$ cat src/rtl/ps2_host_tx.sv
// PS/2 host-to-device transmitter: request-to-send, frame shift-out on device
// clock falls, acknowledge check and a no-response timeout. Open-drain outputs.
module ps2_host_tx #(
  parameter int unsigned INHIBIT_CYCLES = 5000,
  parameter int unsigned TIMEOUT_CYCLES = 750000
) (
  input  logic       clk,
  input  logic       clrn,
  input  logic       ps2_clk,
  input  logic       ps2_data,
  input  logic [7:0] data_in,
  input  logic       send,
  output logic       busy,
  output logic       done,
  output logic       err,
  output logic       ps2_clk_oe,
  output logic       ps2_data_oe
);

  localparam int unsigned INH_W = (INHIBIT_CYCLES > 1) ? $clog2(INHIBIT_CYCLES) : 1;
  localparam int unsigned TO_W  = (TIMEOUT_CYCLES > 1) ? $clog2(TIMEOUT_CYCLES) : 1;
  localparam logic [INH_W-1:0] INH_LAST = INH_W'(INHIBIT_CYCLES - 1);
  localparam logic [TO_W-1:0]  TO_LAST  = TO_W'(TIMEOUT_CYCLES - 1);

  localparam logic [2:0] S_IDLE    = 3'd0;
  localparam logic [2:0] S_INHIBIT = 3'd1;
  localparam logic [2:0] S_REQ     = 3'd2;
  localparam logic [2:0] S_SHIFT   = 3'd3;
  localparam logic [2:0] S_ACK     = 3'd4;
  localparam logic [2:0] S_WAIT    = 3'd5;
  localparam logic [2:0] S_DONE    = 3'd6;

  logic [2:0]       state_q, state_d;
  logic [2:0]       clk_sync_q, clk_sync_d;
  logic [1:0]       data_sync_q, data_sync_d;
  logic [INH_W-1:0] inh_q, inh_d;
  logic [TO_W-1:0]  to_q, to_d;
  logic [3:0]       bit_q, bit_d;
  logic [9:0]       word_q, word_d;
  logic             clk_oe_q, clk_oe_d;
  logic             data_oe_q, data_oe_d;
  logic             err_q, err_d;
  logic             done_q, done_d;
  logic             busy_q, busy_d;
  logic             fall;

  assign fall = clk_sync_q[2] & ~clk_sync_q[1];

  always_comb begin
    clk_sync_d  = {clk_sync_q[1:0], ps2_clk};
    data_sync_d = {data_sync_q[0], ps2_data};
    state_d     = state_q;
    inh_d       = inh_q;
    to_d        = to_q;
    bit_d       = bit_q;
    word_d      = word_q;
    clk_oe_d    = clk_oe_q;
    data_oe_d   = data_oe_q;
    err_d       = err_q;
    done_d      = 1'b0;

    case (state_q)
      S_IDLE: begin
        clk_oe_d  = 1'b0;
        data_oe_d = 1'b0;
        if (send) begin
          word_d   = {1'b1, ~^data_in, data_in};
          err_d    = 1'b0;
          inh_d    = '0;
          clk_oe_d = 1'b1;
          state_d  = S_INHIBIT;
        end
      end
      S_INHIBIT: begin
        if (inh_q == INH_LAST) begin
          clk_oe_d  = 1'b0;
          data_oe_d = 1'b1;
          to_d      = '0;
          state_d   = S_REQ;
        end else begin
          inh_d = inh_q + 1'b1;
        end
      end
      S_REQ, S_SHIFT, S_ACK, S_WAIT: begin
        to_d = to_q + 1'b1;
        if (to_q == TO_LAST) begin
          clk_oe_d  = 1'b0;
          data_oe_d = 1'b0;
          err_d     = 1'b1;
          done_d    = 1'b1;
          state_d   = S_DONE;
        end else begin
          case (state_q)
            S_REQ: if (fall) begin
              bit_d     = '0;
              data_oe_d = ~word_q[0];
              state_d   = S_SHIFT;
            end
            // The word shifts right each fall, so word_q[1] is always the next bit.
            S_SHIFT: if (fall) begin
              if (bit_q == 4'd9) begin
                data_oe_d = 1'b0;
                state_d   = S_ACK;
              end else begin
                bit_d     = bit_q + 1'b1;
                data_oe_d = ~word_q[1];
                word_d    = {1'b0, word_q[9:1]};
              end
            end
            S_ACK: if (fall) begin
              err_d   = data_sync_q[1];
              state_d = S_WAIT;
            end
            default: begin
              clk_oe_d  = 1'b0;
              data_oe_d = 1'b0;
              if (clk_sync_q[2] && data_sync_q[1]) begin
                done_d  = 1'b1;
                state_d = S_DONE;
              end
            end
          endcase
        end
      end
      S_DONE:  state_d = S_IDLE;
      default: state_d = S_IDLE;
    endcase

    busy_d = (state_d != S_IDLE);
  end

  always_ff @(posedge clk or negedge clrn) begin
    if (!clrn) begin
      state_q     <= S_IDLE;
      clk_sync_q  <= '1;
      data_sync_q <= '1;
      inh_q       <= '0;
      to_q        <= '0;
      bit_q       <= '0;
      word_q      <= '0;
      clk_oe_q    <= 1'b0;
      data_oe_q   <= 1'b0;
      err_q       <= 1'b0;
      done_q      <= 1'b0;
      busy_q      <= 1'b0;
    end else begin
      state_q     <= state_d;
      clk_sync_q  <= clk_sync_d;
      data_sync_q <= data_sync_d;
      inh_q       <= inh_d;
      to_q        <= to_d;
      bit_q       <= bit_d;
      word_q      <= word_d;
      clk_oe_q    <= clk_oe_d;
      data_oe_q   <= data_oe_d;
      err_q       <= err_d;
      done_q      <= done_d;
      busy_q      <= busy_d;
    end
  end

  assign busy        = busy_q;
  assign done        = done_q;
  assign err         = err_q;
  assign ps2_clk_oe  = clk_oe_q;
  assign ps2_data_oe = data_oe_q;

endmodule

$ cat config.mk
export PLATFORM = ihp-sg13g2
export DESIGN_NAME = ps2_host_tx
export DESIGN_NICKNAME = d
export VERILOG_FILES = /design/src/rtl/ps2_host_tx.sv
export SDC_FILE = /design/constraint.sdc
export NUM_CORES = 1
export LEC_CHECK = 0
export BUFFER_PORTS_ARGS = -buffer_cell sg13g2_buf_2
export CORE_MARGIN = 22
export CORE_UTILIZATION = 60
export DETAILED_ROUTE_END_ITERATION = 16
export PLACE_DENSITY = 0.91
export SLEW_MARGIN = 20
export SYNTH_ARGS = -nofsm -noshare
export SYNTH_HDL_FRONTEND = slang
export SYNTH_SLANG_ARGS = --single-unit
$ cat constraint.sdc
create_clock -name clk -period 3.7 [get_ports clk]
set_input_delay 0.555 -clock clk [delete_from_list [all_inputs] [get_ports clk]]
set_output_delay 0.555 -clock clk [all_outputs]
set_load 0.01 [all_outputs]
==> results.ini, run 1 <==
[sta]
final_hold_viol_count=0
rsz0062_at_grt=false
finalSetupTns_ps=0
post-route-min-period_ps=1580
max-slew-margin-rel_pct=85.5
whs_ps=196
finalCritPeriodShare_pct=42.6
setup_violations=0
skew_ps=8.97
fmax_mhz=634
worst_pin_slew_ps=362
drv_fanout=1
drv_slew=0

[logic_synthesis]
synth.avg_cell_area_sq_um=16.3
synth_ff_type=dfrbpq_1
yosysWarningCount=1
synthesis.area_sq_um=6130
netlist_instances=377
ys_seq_area_share_pct=48.0
yosysUniqueCellTypes=34
syn_nets=390
synth-seq-cells=60

[die]
die_h_um=145
num_rows=26
initial_utilization_pct=61.9
dieArea_sq_um=21000
core_region_area_sq_um=9910
die_w_um=145
taps=0
pin_count=18

[cts]
tritoncts=done
cts_hold_buf=0
post-cts-setup-buffer-count=0
clockBufferDepth=2
clk_pin_slew_ps=30
cts_htree_levels=4
cts_resized=0
cts_buffers=17
cts_root_buf=buf_4
cts.sinks=60
clock_latency_ps=340

[min_path]
hold_path.class=reg2reg

[status]
violations=max-fanout violations
status=complete, but fails checks

[global_routing]
grt.metal3_usage_pct=10.8
track_usage_pct=6.91
grt_max_degree=17
grtUsagemetal2_pct=17.6
grt_pass1_vias=2912
metal4_usage_pct=0.109
busiest_layer=Metal2
grt_pass1_wl_um=16800
antenna_found_initial=0
grt_overflow=0

[flow_run]
drv_cap=0

[detailed_routing]
vias_per_cell=6.79
drtIter0Drc=174
drt-total-wl_um=10100
ant_nets=0
first_pass_iters=4
wl_per_cell_um=23.9
drc=0
num_vias=2885

[power]
p_leak_nw=240
p_per_area_nw_per_um2=208
ir_worst_vdd_uv=2350
finalPower_w=0.00141

[layout]
final_common_cell=dfrbpq_1
final_layout_size_suffix_gt1_share_pct=9.41
final_cell_mix=dfrbpq_1 (60), o21ai_1 (34), nand2_1 (27), nand3_1 (27), inv_1 (26)
post-route-util_pct=68.2
fin_nets=436
n_antenna_cell=0
area_growth_pct=10.2

[setup_path]
critPathKind=reg2reg
crit_path_start_kind=flip-flop
critical_path_arrival_ps=1780
crit_buf_inv=2
crit_top_cell=buf_1
slowest_stage=nor4_1
endpoint_kind=flip-flop
cpPeakStageDelay_ps=260
cp_top_family=simple AND/OR/NAND/NOR gates
cp.required_ps=3900
path_max_fanout=8
path_cells=nand3_1, nor4_1, a21oi_2, buf_1, buf_1, or3_1, a21oi_1

[placed_design]
gp_congestion=0.496
hpwlAfterDp_um=7580
portBuffers=17

-- Yosys cell counts, types with 11 or more instances --
cell type / number / area [sq um]
a21oi_1: 22 / 200
and2_1: 11 / 99.8
dfrbpq_1: 60 / 2940
inv_1: 22 / 120
mux2_1: 20 / 363
nand2_1: 27 / 196
nand2b_1: 12 / 109
nand3_1: 27 / 245
nand4_1: 12 / 131
nor2_1: 25 / 181
nor4_1: 12 / 131
o21ai_1: 34 / 308
xnor2_1: 12 / 174
-- area by class of cell --
type | instances | area, sq um
sequential | 60 | 2940
multi-input combinational | 281 | 2960
clock buffer | 17 | 392
clock inverter | 4 | 21.8
inverter | 22 | 120
timing repair buffer | 41 | 328
fill | 443 | 3150
-- power breakdown --
group | total, W | switching, W | internal, W
combinational | 0.0000318 | 0.0000173 | 0.0000144
clock | 0.000509 | 0.000180 | 0.000328
sequential | 0.000866 | 0.00000245 | 0.000863
-- sequential cells by signal (all words and copies together) (netlist names) --
register and flops:
bit_q 4, busy 1, clk_sync_q 3, data_sync_q 2
done 1, err 1, inh_q 13, ps2_clk_oe 1
ps2_data_oe 1, state_q 3, to_q 20, word_q 10
-- worst register-to-register path: stages (launching register included) --
cell and delay, ps:
dfrbpq_1 250, nand3_1 160, nor4_1 260, a21oi_2 200, buf_1 170, buf_1 160, or3_1 170, a21oi_1 80
-- cell families (layout without fill, tap and decap cells) --
family | count (synthesis) | in the layout | share of synthesized area, %
AND/OR/NAND/NOR | 173 | 173 | 26.7
buffers and inverters | 36 | 84 | 3.82
AO/OA/AOI/OAI | 71 | 71 | 11.6
flip-flops | 60 | 60 | 48.0
XOR/XNOR | 17 | 17 | 4.03
multiplexers | 20 | 20 | 5.92
-- worst paths after layout --
path	startpoint	to	slack, ps	depth (start not counted)
min in group asynchronous	clrn	inh_q[3]	440	1
max in group asynchronous	clrn	clk_sync_q[1]	2350	5
setup / recovery	inh_q[0]	to_q[7]	2120	7
hold / removal	data_sync_q[0]	data_sync_q[1]	200	0
hold reg to reg	data_sync_q[0]	data_sync_q[1]	200	0
setup reg to reg	inh_q[0]	to_q[7]	2120	7
-- metrics by stage --
stage	cells	setup WS, ps	area (sq um)
after floorplan	377	2480	6130
after global placement	404	2060	6340
after detailed placement	404	2000	6340
after CTS	425	2110	6760
after global routing	425	1930	6760
final	425	2120	6760
-- layer usage --
| layer | share of wire (%) | up-vias | wire length (um) |
|---|---|---|---|
| Metal1 | - | 1483 | - |
| Metal2 | 52 | 1325 | 5270 |
| Metal3 | 44 | 75 | 4440 |
| Metal4 | 4.1 | 2 | 421 |
| Metal5 | 0.089 | - | 9 |
No activity file was read; power rests on OpenSTA's default activity.
==> run 2: changes to the inputs <==
clock period = 1.5 ns   (was 3.7 ns; I/O delays follow)
==> results.ini, run 2 (synthesized netlist as in run 1, its figures left out) <==
[global_routing]
grt_pass1_wl_um=17700  ; was 16800 um
grt_overflow=0  ; unchanged
track_usage_pct=7.25  ; was 6.91%
grt_pass1_vias=2936  ; was 2912
grt_max_degree=17  ; unchanged
antenna_found_initial=0  ; unchanged

[cts]
clock_latency_ps=330  ; was 340 ps
clk_pin_slew_ps=30  ; about the same
tritoncts=done  ; unchanged
cts_htree_levels=4  ; unchanged
cts_root_buf=buf_4  ; unchanged
cts.sinks=60  ; unchanged
clockBufferDepth=2  ; unchanged
cts_buffers=17  ; unchanged

[setup_path]
critPathKind=reg2reg  ; unchanged
critical_path_arrival_ps=1600  ; was 1780 ps
cp.required_ps=1700  ; was 3900 ps
r2r_end=to_q[11]  ; was to_q[7]
reg2reg_depth=6  ; was 7
endpoint_kind=flip-flop  ; unchanged
cpPeakStageDelay_ps=260  ; about the same
slowest_stage=nor4_1  ; unchanged
r2r_start=inh_q[0]  ; unchanged
crit_path_start_kind=flip-flop  ; unchanged
path_cells=nand3_1, nor4_1, a21oi_2, buf_1, or3_1, a21oi_1  ; was nand3_1, nor4_1, a21oi_2, buf_1, buf_1, or3_1, a21oi_1
path_max_fanout=8  ; unchanged
rrSetupSlack_ps=100  ; was 2120 ps

[sta]
final_hold_viol_count=0  ; unchanged
max-slew-margin-rel_pct=86.5  ; was 85.5%
setup_violations=0  ; unchanged
skew_ps=6.45  ; was 8.97 ps
worst_pin_slew_ps=339  ; was 362 ps
drv_fanout=1  ; unchanged
finalSetupTns_ps=0  ; unchanged
rsz0062_at_grt=false  ; unchanged
finalCritPeriodShare_pct=93.4  ; was 42.6%
fmax_mhz=714  ; was 634 MHz
drv_slew=0  ; unchanged
post-route-min-period_ps=1400  ; was 1580 ps
whs_ps=128  ; was 196 ps

[layout]
largest-register=to_q  ; unchanged
final_layout_size_suffix_gt1_share_pct=10.6  ; was 9.41%
fin_nets=453  ; was 436
n_antenna_cell=0  ; unchanged
area_growth_pct=12.9  ; was 10.2%
final_cell_mix=dfrbpq_1 (60), o21ai_1 (34), buf_1 (33), nand2_1 (27), nand3_1 (27)  ; was dfrbpq_1 (60), o21ai_1 (34), nand2_1 (27), nand3_1 (27), inv_1 (26)
reg_top3=to_q: 20 flops, inh_q: 13 flops, word_q: 10 flops  ; unchanged
largest_reg_flops=20  ; unchanged
final_common_cell=dfrbpq_1  ; unchanged

[die]
initial_utilization_pct=61.9  ; unchanged
num_rows=26  ; unchanged
pin_count=18  ; unchanged
dieArea_sq_um=21000  ; unchanged
core_region_area_sq_um=9910  ; unchanged
taps=0  ; unchanged
die_w_um=145  ; unchanged
die_h_um=145  ; unchanged

[detailed_routing]
wl_metal4_um=685  ; was 421 um
ant_nets=0  ; unchanged
metal3_length_um=4550  ; was 4440 um
vias_per_cell=6.80  ; was 6.79
first_pass_iters=4  ; unchanged
num_vias=3006  ; was 2885
wl_per_cell_um=24.8  ; was 23.9 um
drt-total-wl_um=11000  ; was 10100 um
metal2_length_um=5710  ; was 5270 um
drc=0  ; unchanged
drtIter0Drc=217  ; was 174

[power]
p_per_area_nw_per_um2=503  ; was 208 nW/um^2
p_leak_nw=228  ; was 240 nW
ir_worst_vdd_uv=6630  ; was 2350 uV

[placed_design]
portBuffers=17  ; unchanged
gp_congestion=0.498  ; was 0.496
hpwlAfterDp_um=8170  ; was 7580 um

[status]
violations=max-fanout violations  ; unchanged
status=complete, but fails checks  ; unchanged

[min_path]
hold_path.class=in2async  ; was reg2reg

[flow_run]
drv_cap=0  ; unchanged

## run 2: cell types whose count changed in the layout (fill, tap and decap cells not counted)
| cell | delta |
|---|---|
| buf_1 | +9 |
| buf_2 | +6 |
| dlygate4sd3_1 | +2 |
| nor4_1 | -1 |
| nor4_2 | +1 |
## run 2: worst max-delay path by stage
stage                    start        end  depth (start not counted)
floorplan              to_q[0]  word_q[8]                          6
global route          to_q[12]        err                          6
finish                inh_q[0]   to_q[11]                          6
global placement       to_q[0]   to_q[19]                          5
CTS                    to_q[0]        err                          6
detailed placement  state_q[0]   to_q[11]                          6
## run 2: final cells by class
type / count / area, sq um
Sequential cell: 60 / 2940
Fill cell: 450 / 2990
Clock inverter: 4 / 21.8
Timing Repair Buffer: 58 / 481
Clock buffer: 17 / 392
Multi-Input combinational cell: 281 / 2970
Inverter: 22 / 120
## run 2: where the power goes
part / internal, W / switching [W]
Clock: 0.000809 / 0.000450
Sequential: 0.00213 / 0.00000606
Combinational: 0.0000400 / 0.0000474
## run 2: metrics by stage
stage / utilization, % / cell area (sq um) / total power, W / worst slack, ps / cells
finish: 69.9 / 6920 / 0.00348 / 99.2 / 442
global route: 69.9 / 6920 / 0.00358 / 4.31 / 442
CTS: 69.6 / 6890 / 0.00350 / 85.1 / 440
detailed placement: 65.1 / 6450 / 0.00224 / 127 / 417
global placement: 65.1 / 6450 / 0.00223 / 186 / 417
floorplan: - / 6130 / 0.00219 / 312 / 377
## run 2: metal layers
| layer | vias up | share of wire [%] | track usage [%] |
|---|---|---|---|
| Metal5 | - | 0.27 | 0 |
| Metal4 | 5 | 6.2 | 0.174 |
| Metal3 | 111 | 41 | 11.1 |
| Metal2 | 1371 | 52 | 18.8 |
| Metal1 | 1519 | - | - |
## run 2: what timing repair did
action	4_1_cts	5_1_grt
resized for setup	0	1
setup buffers	0	2
hold buffers	2	0
endpoints found under the setup margin	0	6
hold endpoints to repair	2	0
## run 2: critical path, delay by kind of cell (launching register included)
family,cells,cell delay [ps]
and+or+nand+nor,3,590
AOI/OAI and AO/OA,2,270
DFF,1,250
buffers and inverters,1,170
==> run 3: changes to the inputs <==
PLACE_DENSITY = unset   (was 0.91)
PLACE_DENSITY_LB_ADDON = 0.3   (was unset)
==> results.ini, run 3 (synthesized netlist as in run 1, its figures left out) <==
[detailed_routing]
num_vias=2940  ; was 3006
ant_nets=0  ; unchanged
metal3_length_um=4470  ; was 4550 um
drc=0  ; unchanged
wl_per_cell_um=24.2  ; was 24.8 um
drtIter0Drc=192  ; was 217
first_pass_iters=4  ; unchanged
metal2_length_um=5760  ; was 5710 um
drt-total-wl_um=10700  ; was 11000 um
vias_per_cell=6.67  ; was 6.80
wl_metal4_um=420  ; was 685 um

[status]
status=complete, but fails checks  ; unchanged
violations=max-fanout violations  ; unchanged

[sta]
setup_violations=0  ; unchanged
fmax_mhz=710  ; was 714 MHz
worst_pin_slew_ps=322  ; was 339 ps
post-route-min-period_ps=1410  ; was 1400 ps
drv_slew=0  ; unchanged
max-slew-margin-rel_pct=87.2  ; was 86.5%
final_hold_viol_count=0  ; unchanged
skew_ps=4.31  ; was 6.45 ps
finalCritPeriodShare_pct=93.9  ; was 93.4%
finalSetupTns_ps=0  ; unchanged
drv_fanout=1  ; unchanged

[global_routing]
grt_overflow=0  ; unchanged
grt_pass1_wl_um=17400  ; was 17700 um
grt_pass1_vias=2911  ; was 2936
antenna_found_initial=0  ; unchanged
track_usage_pct=7.05  ; was 7.25%
grt_max_degree=17  ; unchanged

[setup_path]
endpoint_kind=flip-flop  ; unchanged
r2r_start=inh_q[11]  ; was inh_q[0]
critPathKind=reg2reg  ; unchanged
cp.required_ps=1700  ; about the same
critical_path_arrival_ps=1610  ; was 1600 ps
path_max_fanout=8  ; unchanged
startpoint=inh_q[11]  ; was inh_q[0]
r2r_end=to_q[18]  ; was to_q[11]
crit_path_start_kind=flip-flop  ; unchanged
reg2reg_depth=7  ; was 6
rrSetupSlack_ps=90  ; was 100 ps

[power]
p_leak_nw=225  ; was 228 nW
p_per_area_nw_per_um2=504  ; was 503 nW/um^2
finalPower_w=0.00349  ; was 0.00348 W
ir_worst_vdd_uv=5720  ; was 6630 uV

[min_path]
hold_path.class=in2async  ; unchanged

[layout]
area_growth_pct=13.0  ; was 12.9%
fin_nets=452  ; was 453
fillers=469  ; was 450
largest-register=to_q  ; unchanged
largest_reg_flops=20  ; unchanged
post-route-util_pct=69.9  ; about the same
stdcell_area_sq_um=6920  ; about the same
reg_top3=to_q: 20 flops, inh_q: 13 flops, word_q: 10 flops  ; unchanged
final_common_cell=dfrbpq_1  ; unchanged
n_antenna_cell=0  ; unchanged
final_layout_size_suffix_gt1_share_pct=10.2  ; was 10.6%
final_cell_mix=dfrbpq_1 (60), o21ai_1 (34), buf_1 (34), nand2_1 (27), nand3_1 (27)  ; was dfrbpq_1 (60), o21ai_1 (34), buf_1 (33), nand2_1 (27), nand3_1 (27)

[flow_run]
drv_cap=0  ; unchanged

[die]
taps=0  ; unchanged
core_region_area_sq_um=9910  ; unchanged
dieArea_sq_um=21000  ; unchanged
initial_utilization_pct=61.9  ; unchanged
num_rows=26  ; unchanged
die_h_um=145  ; unchanged
die_w_um=145  ; unchanged
pin_count=18  ; unchanged

[cts]
cts_buffers=17  ; unchanged
cts_htree_levels=4  ; unchanged
cts_root_buf=buf_4  ; unchanged
clk_pin_slew_ps=30  ; about the same
tritoncts=done  ; unchanged
cts.sinks=60  ; unchanged
clock_latency_ps=330  ; about the same
clockBufferDepth=2  ; unchanged

[placed_design]
placed_area_sq_um=6470  ; was 6450 sq um
hpwlAfterDp_um=8180  ; was 8170 um
gp_congestion=0.497  ; was 0.498
portBuffers=17  ; unchanged

## run 3: cell types whose count changed in the layout (fill, tap and decap cells not counted)
cell	delta
buf_8	+1
buf_1	+1
buf_2	-3
## run 3: per-stage QoR
stage | hold WS [ps] | setup WS (ps) | cells
CTS | 128 | 86.5 | 441
detailed placement | 192 | 76.2 | 418
global route | 117 | -23.1 | 441
finish | 136 | 91.7 | 441
global placement | 188 | 191 | 417
floorplan | 184 | 312 | 377
## run 3: worst max path at each step
stage                endpoint  slack (ps)  cells past startpoint
floorplan           word_q[8]         310                      6
global placement     to_q[15]         190                      5
detailed placement   to_q[18]          80                      7
CTS                  to_q[18]          90                      7
global route         to_q[16]         -20                      7
finish               to_q[18]          90                      7
## run 3: what timing repair did
action | 4_1_cts | 5_1_grt
endpoints found under the setup margin | 0 | 7
hold buffers | 2 | 0
resized for setup | 0 | 1
hold endpoints to repair | 2 | 0
setup buffers | 0 | 0
## run 3: metal layers
metal	up-vias	share of wire, %	GRT usage (%)
Metal5	-	0.20	0
Metal4	3	3.9	0.0218
Metal3	92	42	10.6
Metal2	1332	54	18.6
Metal1	1513	-	-
## run 3: worst max-delay path, cell delays in order (launching register included)
cell and delay [ps]:
dfrbpq_1 200, nand2b_1 140, nor4_1 250, a21oi_2 210
buf_1 170, buf_1 120, nor3_1 100, a22oi_1 80
## run 3: layout make-up
type / count / area (sq um) / share of cell area [%]
Inverter: 22 / 120 / 1.73
Clock buffer: 17 / 392 / 5.66
Sequential cell: 60 / 2940 / 42.5
Timing Repair Buffer: 57 / 484 / 7.00
Clock inverter: 4 / 21.8 / 0.314
Multi-Input combinational cell: 281 / 2970 / 42.8
## run 3: power by group
group | switching, W | internal, W
Clock | 0.000458 | 0.000809
Combinational | 0.0000464 | 0.0000415
Sequential | 0.00000582 | 0.00213
